**src/rtl/corefifo_pkg.sv**
```systemverilog
// Shared sizing helpers and legality limits for the single-clock COREFIFO controller.
package corefifo_pkg;

  localparam int unsigned RamLatMin = 1;
  localparam int unsigned RamLatMax = 2;

  function automatic int unsigned fifo_depth(input int unsigned addr_width);
    return 32'd1 << addr_width;
  endfunction

  // One extra bit so the count can represent a completely full RAM.
  function automatic int unsigned count_width(input int unsigned addr_width);
    return addr_width + 1;
  endfunction

  function automatic bit ram_lat_legal(input int unsigned lat);
    return (lat >= RamLatMin) && (lat <= RamLatMax);
  endfunction

endpackage

```
**src/rtl/corefifo_lat_pipe.sv**
```systemverilog
// Fixed-length delay line with synchronous active-high clear; aligns DVALID with RAM read data.
module corefifo_lat_pipe #(
  parameter int unsigned Width  = 1,
  parameter int unsigned Stages = 1
) (
  input  logic             clk_i,
  input  logic             rst_i,
  input  logic [Width-1:0] in_i,
  output logic [Width-1:0] out_o
);

  logic [Stages-1:0][Width-1:0] pipe_q;

  always_ff @(posedge clk_i) begin
    if (rst_i) begin
      pipe_q <= '0;
    end else begin
      pipe_q[0] <= in_i;
      for (int unsigned i = 1; i < Stages; i++) begin
        pipe_q[i] <= pipe_q[i-1];
      end
    end
  end

  assign out_o = pipe_q[Stages-1];

endmodule

```
**src/rtl/corefifo_sync_ctrl.sv**
```systemverilog
// Single-clock FIFO controller driving an external LSRAM wrapper: pointers, occupancy,
// registered status flags, error pulses and a read-data-valid strobe.
module corefifo_sync_ctrl
  import corefifo_pkg::*;
#(
  parameter int unsigned ADDR_WIDTH = 7,
  parameter int unsigned AFULL_TH   = 120,
  parameter int unsigned AEMPTY_TH  = 8,
  parameter int unsigned RAM_LAT    = 1
) (
  input  logic                  CLOCK,
  input  logic                  RESET,
  input  logic                  WE,
  input  logic                  RE,
  output logic                  FULL,
  output logic                  EMPTY,
  output logic                  AFULL,
  output logic                  AEMPTY,
  output logic [ADDR_WIDTH:0]   COUNT,
  output logic                  OVERFLOW,
  output logic                  UNDERFLOW,
  output logic                  DVALID,
  output logic                  RAM_WEN,
  output logic [ADDR_WIDTH-1:0] RAM_WADDR,
  output logic                  RAM_REN,
  output logic [ADDR_WIDTH-1:0] RAM_RADDR
);

  localparam int unsigned Depth = fifo_depth(ADDR_WIDTH);
  localparam int unsigned CntW  = count_width(ADDR_WIDTH);

  if (!ram_lat_legal(RAM_LAT)) begin : gen_bad_ram_lat
    $error("corefifo_sync_ctrl: RAM_LAT must be 1 or 2");
  end

  logic [ADDR_WIDTH-1:0] wptr_q, wptr_d;
  logic [ADDR_WIDTH-1:0] rptr_q, rptr_d;
  logic [CntW-1:0]       count_q, count_d;
  logic                  full_q, full_d;
  logic                  empty_q, empty_d;
  logic                  afull_q, afull_d;
  logic                  aempty_q, aempty_d;
  logic                  ovf_q, udf_q;
  logic                  wr_ok, rd_ok;

  // Acceptance looks only at registered flags: no write-through-read when full,
  // no fall-through when empty.
  assign wr_ok = WE & ~full_q;
  assign rd_ok = RE & ~empty_q;

  always_comb begin
    wptr_d  = wptr_q;
    rptr_d  = rptr_q;
    count_d = count_q;
    if (wr_ok) wptr_d = wptr_q + ADDR_WIDTH'(1);
    if (rd_ok) rptr_d = rptr_q + ADDR_WIDTH'(1);
    unique case ({wr_ok, rd_ok})
      2'b10:   count_d = count_q + CntW'(1);
      2'b01:   count_d = count_q - CntW'(1);
      default: count_d = count_q;
    endcase
  end

  // Flags derive from the next count so they line up with COUNT every cycle.
  always_comb begin
    full_d   = (count_d == CntW'(Depth));
    empty_d  = (count_d == '0);
    afull_d  = (count_d >= CntW'(AFULL_TH));
    aempty_d = (count_d <= CntW'(AEMPTY_TH));
  end

  always_ff @(posedge CLOCK) begin
    if (RESET) begin
      wptr_q   <= '0;
      rptr_q   <= '0;
      count_q  <= '0;
      full_q   <= 1'b0;
      empty_q  <= 1'b1;
      afull_q  <= 1'b0;
      aempty_q <= 1'b1;
      ovf_q    <= 1'b0;
      udf_q    <= 1'b0;
    end else begin
      wptr_q   <= wptr_d;
      rptr_q   <= rptr_d;
      count_q  <= count_d;
      full_q   <= full_d;
      empty_q  <= empty_d;
      afull_q  <= afull_d;
      aempty_q <= aempty_d;
      ovf_q    <= WE & full_q;
      udf_q    <= RE & empty_q;
    end
  end

  corefifo_lat_pipe #(
    .Width  (1),
    .Stages (RAM_LAT)
  ) u_dvalid_pipe (
    .clk_i (CLOCK),
    .rst_i (RESET),
    .in_i  (rd_ok),
    .out_o (DVALID)
  );

  assign RAM_WEN   = wr_ok;
  assign RAM_WADDR = wptr_q;
  assign RAM_REN   = rd_ok;
  assign RAM_RADDR = rptr_q;

  assign FULL      = full_q;
  assign EMPTY     = empty_q;
  assign AFULL     = afull_q;
  assign AEMPTY    = aempty_q;
  assign COUNT     = count_q;
  assign OVERFLOW  = ovf_q;
  assign UNDERFLOW = udf_q;

endmodule

```
**config.mk**
```make
export PLATFORM = ihp-sg13g2
export DESIGN_NAME = corefifo_sync_ctrl
export DESIGN_NICKNAME = d
export VERILOG_FILES = /design/src/rtl/corefifo_pkg.sv /design/src/rtl/corefifo_lat_pipe.sv /design/src/rtl/corefifo_sync_ctrl.sv
export SDC_FILE = /design/constraint.sdc
export NUM_CORES = 1
export LEC_CHECK = 0
export ABC_AREA = 1
export BUFFER_PORTS_ARGS = -buffer_cell sg13g2_buf_2
export CORE_UTILIZATION = 49
export DETAILED_ROUTE_END_ITERATION = 6
export HOLD_SLACK_MARGIN = 0.15
export PLACE_DENSITY = 0.79
export SLEW_MARGIN = 40
export SYNTH_ARGS = -nofsm -noshare
export SYNTH_HDL_FRONTEND = slang
export SYNTH_SLANG_ARGS = --single-unit
```
**constraint.sdc**
```tcl
create_clock -name CLOCK -period 1.25 [get_ports CLOCK]
set_input_delay 0.125 -clock CLOCK [delete_from_list [all_inputs] [get_ports CLOCK]]
set_output_delay 0.125 -clock CLOCK [all_outputs]
set_load 0.02 [all_outputs]
```
==> flow_summary_export.csv <==
group,metric,value,unit
grt,grt.total_usage,6.68,%
timing,hold_viol,0,
critical_path,start_kind,"register",
routing,viasPerCell,4.97,
critical_path,cp_common_cell,"nand2_2",
grt,grt_overflow_total,0,
clock_tree,cts-root-buf,"buf_4",
floorplanning,tapCellCount,0,
floorplanning,core_area,0.00531,mm^2
placed_design,place_congestion,0.473,
yosys,netlist_area,0.00270,mm^2
critical_path,critical_path_class,"reg -> reg",
placed_design,place_inst,289,
pwr,powerDensity,593,mW/mm^2
routing,vias,1616,
yosys,yosysTopAreaCell,"dfrbpq_1",
cells_and_area,final_cell_area,0.00405,mm^2
timing,final.period_utilization,122,%
critical_path,cp.arrival,1.60,ns
placed_design,port_buffers,34,
timing,maxClockFrequency,655,MHz
grt,metal4_usage,0.161,%
timing,finalMaxSlewViolations,0,
clock_tree,path_clk_slew,0.04,ns
cells_and_area,diodes,0,
status,violations,"negative setup slack",
routing,wl,6020,um
critical_path,critPathMaxStageDelay,0.19,ns
floorplanning,rows,19,
grt,grt_pass1_vias,1525,
floorplanning,io-pin-count,35,
floorplanning,start_util,50.8,%
routing,dr.pass1.iters,4,
timing,finalSetupViolations,14,
routing,drc_errors,0,
yosys,synth_cells,180,
cells_and_area,fin_nets,324,
timing,tightest_slew,0.198,ns
placed_design,hpwl,4060,um
timing,hold_ws,0.163,ns
yosys,syn_avg_cell_area,15.0,um^2
grt,grt_pass1_wl,8990,um
placed_design,placedInstanceArea,0.00356,mm^2
clock_tree,tritoncts,"built",
routing,drtAntennaViolNets,0,
floorplanning,fp.dieArea,0.0119,mm^2
yosys,synth-warning-count,1,
cells_and_area,finalCoreUtilization,76.3,%
cells_and_area,final_common_cell,"buf_1",
timing,drv_fanout,0,
flow_run,maxCapViolCount,0,
pwr,p_leak,0.105,uW
critical_path,slowest_stage,"dfrbpq_2",
clock_tree,clock-sinks,29,
timing,fin_crit,1.53,ns
cells_and_area,syn_to_final_growth,50.2,%
timing,relSlewSlack,92.1,%
clock_tree,cts_buffers,9,
cells_and_area,seqCellArea,0.00142,mm^2
yosys,synthDistinctLibCells,27,
cells_and_area,final_cell_count_no_fill,325,
floorplanning,fp.dieH,109,um
cells_and_area,multiInputGateArea,0.00120,mm^2
floorplanning,die_w,109,um
critical_path,crit_required,1.33,ns
cells_and_area,final_cell_mix,"buf_1 (63), buf_2 (40), tiehi (29)",
clock_tree,cts_max_path_buffers,2,
grt,antenna_found_initial,0,
status,status,"finished with violations",
yosys,synth_seq_cells,29,
clock_tree,h-tree-depth,3,
clock_tree,clkLatencyLatePin,0.21,ns
cells_and_area,fillCellCount,246,
critical_path,critPathMaxFanout,6,
grt,use_metal3,9.30,%
yosys,ys_seq_area_share,52.7,%
critical_path,crit_chain,"nor2_2 -> nand2_2 -> nor2_2 -> a21oi_2 -> nand2_2 -> nand3_1 -> nand2_2 -> nand2_2 -> nand2_2 -> o21ai_1 -> nor2b_2 -> nor2_2 -> nand3b_1 -> o21ai_1",
yosys,yosys-top-cells-area,"dfrbpq_1 (53%), nand2_1 (7.8%), nor2_1 (7.8%), nor3_1 (4.4%), inv_1 (4.2%)",
grt,grt_busiest_layer,"Metal2",
cells_and_area,drive_above_1_share,32.3,%
min_path,hold_class,"in -> reg",
routing,first_iter_violations,131,
pwr,worst_ir_drop_vdd,3.89,mV
grt,use_metal2,18.6,%
timing,fin_skew,0.00562,ns
timing,layout_setup_ws,-0.276,ns
critical_path,worstSetupEndpointType,"register",
routing,wl_per_cell,18.5,um
yosys,yosysTopAreaCellShare,52.7,%
grt,grt_max_degree,9,
timing,rsz0062_at_grt,"true",
worst paths after layout:
| check | start | to | slack [ns] | depth (start not counted) |
|---|---|---|---|---|
| max | EMPTY | AFULL | -0.28 | 14 |
| min | RE | UNDERFLOW | 0.16 | 3 |
| max reg2reg | EMPTY | AFULL | -0.28 | 14 |
| min reg2reg | RAM_RADDR[6] | RAM_RADDR[6] | 0.30 | 1 |
power by group:
group	internal [uW]	switching, uW	total, uW
logic	213	269	482
clock network	306	240	546
registers	1340	30.5	1380
layer usage:
metal	vias up	routed length, um
Metal5	-	0
Metal4	0	329
Metal3	53	2150
Metal2	715	3540
Metal1	848	-
worst max-delay path, delay by kind of cell, from the launching register on:
kind | cells | cell delay, ns
flops | 1 | 0.19
simple gates | 11 | 0.96
compound gates | 3 | 0.23
sequential cells by signal, indices dropped and copies added (netlist names):
| name | count |
|---|---|
| u_dvalid_pipe.out_o | 1 |
| COUNT | 8 |
| RAM_RADDR | 7 |
| FULL | 1 |
| AFULL | 1 |
| EMPTY | 1 |
| RAM_WADDR | 7 |
| UNDERFLOW | 1 |
| AEMPTY | 1 |
| OVERFLOW | 1 |
per-stage QoR:
stage | setup TNS [ns] | worst slack (ns) | power [uW]
6_report | -2.25 | -0.276 | 2400
5_1_grt | -4.03 | -0.420 | 2520
4_1_cts | -0.992 | -0.177 | 2380
3_5_place_dp | -1.45 | -0.246 | 1800
3_3_place_gp | -1.03 | -0.209 | 1800
2_1_floorplan | -1.26 | -0.238 | 1630
cell usage after synthesis:
| cell type | number |
|---|---|
| dfrbpq_1 | 29 |
| nand2_1 | 29 |
| nor2_1 | 29 |
| inv_1 | 21 |
| nor3_1 | 13 |
| nand3_1 | 10 |
| nand2_2 | 6 |
| o21ai_1 | 6 |
| a21oi_1 | 5 |
| nor2b_1 | 4 |
| xnor2_1 | 4 |
| nand2b_1 | 3 |
| and3_1 | 2 |
| buf_1 | 2 |
| inv_2 | 2 |
| nand2b_2 | 2 |
| nand3b_1 | 2 |
| nor2_2 | 2 |
| a21oi_2 | 1 |
| a22oi_1 | 1 |
| and2_1 | 1 |
| inv_4 | 1 |
| mux2_1 | 1 |
| nor2b_2 | 1 |
| nor3_2 | 1 |
| tiehi | 1 |
| xor2_1 | 1 |
timing repair:
action | in CTS | in global routing
setup endpoints to repair | 10 | 17
setup buffers | 5 | 13
hold buffers | 3 | 0
pin swaps | 5 | 8
gates cloned | 0 | 0
endpoints found under the hold margin | 7 | 0
gates resized for setup | 21 | 24
area by class of cell:
| class | instances | share of cell area, % |
|---|---|---|
| inverter | 24 | 4.21 |
| clock buffer | 13 | 3.94 |
| sequential | 29 | 35.2 |
| timing repair buffer | 103 | 21.3 |
| tie | 29 | 5.20 |
| clock inverter | 3 | 0.403 |
| multi-input combinational | 124 | 29.7 |
logic make-up after synthesis:
family,share of synthesized area (%)
XOR/XNOR,2.69
flip-flops,52.7
AO/OA/AOI/OAI,4.64
other,0.269
multiplexers,0.673
AND/OR/NAND/NOR,33.3
buffers and inverters,5.72
Power figures use the tool's default switching activity.
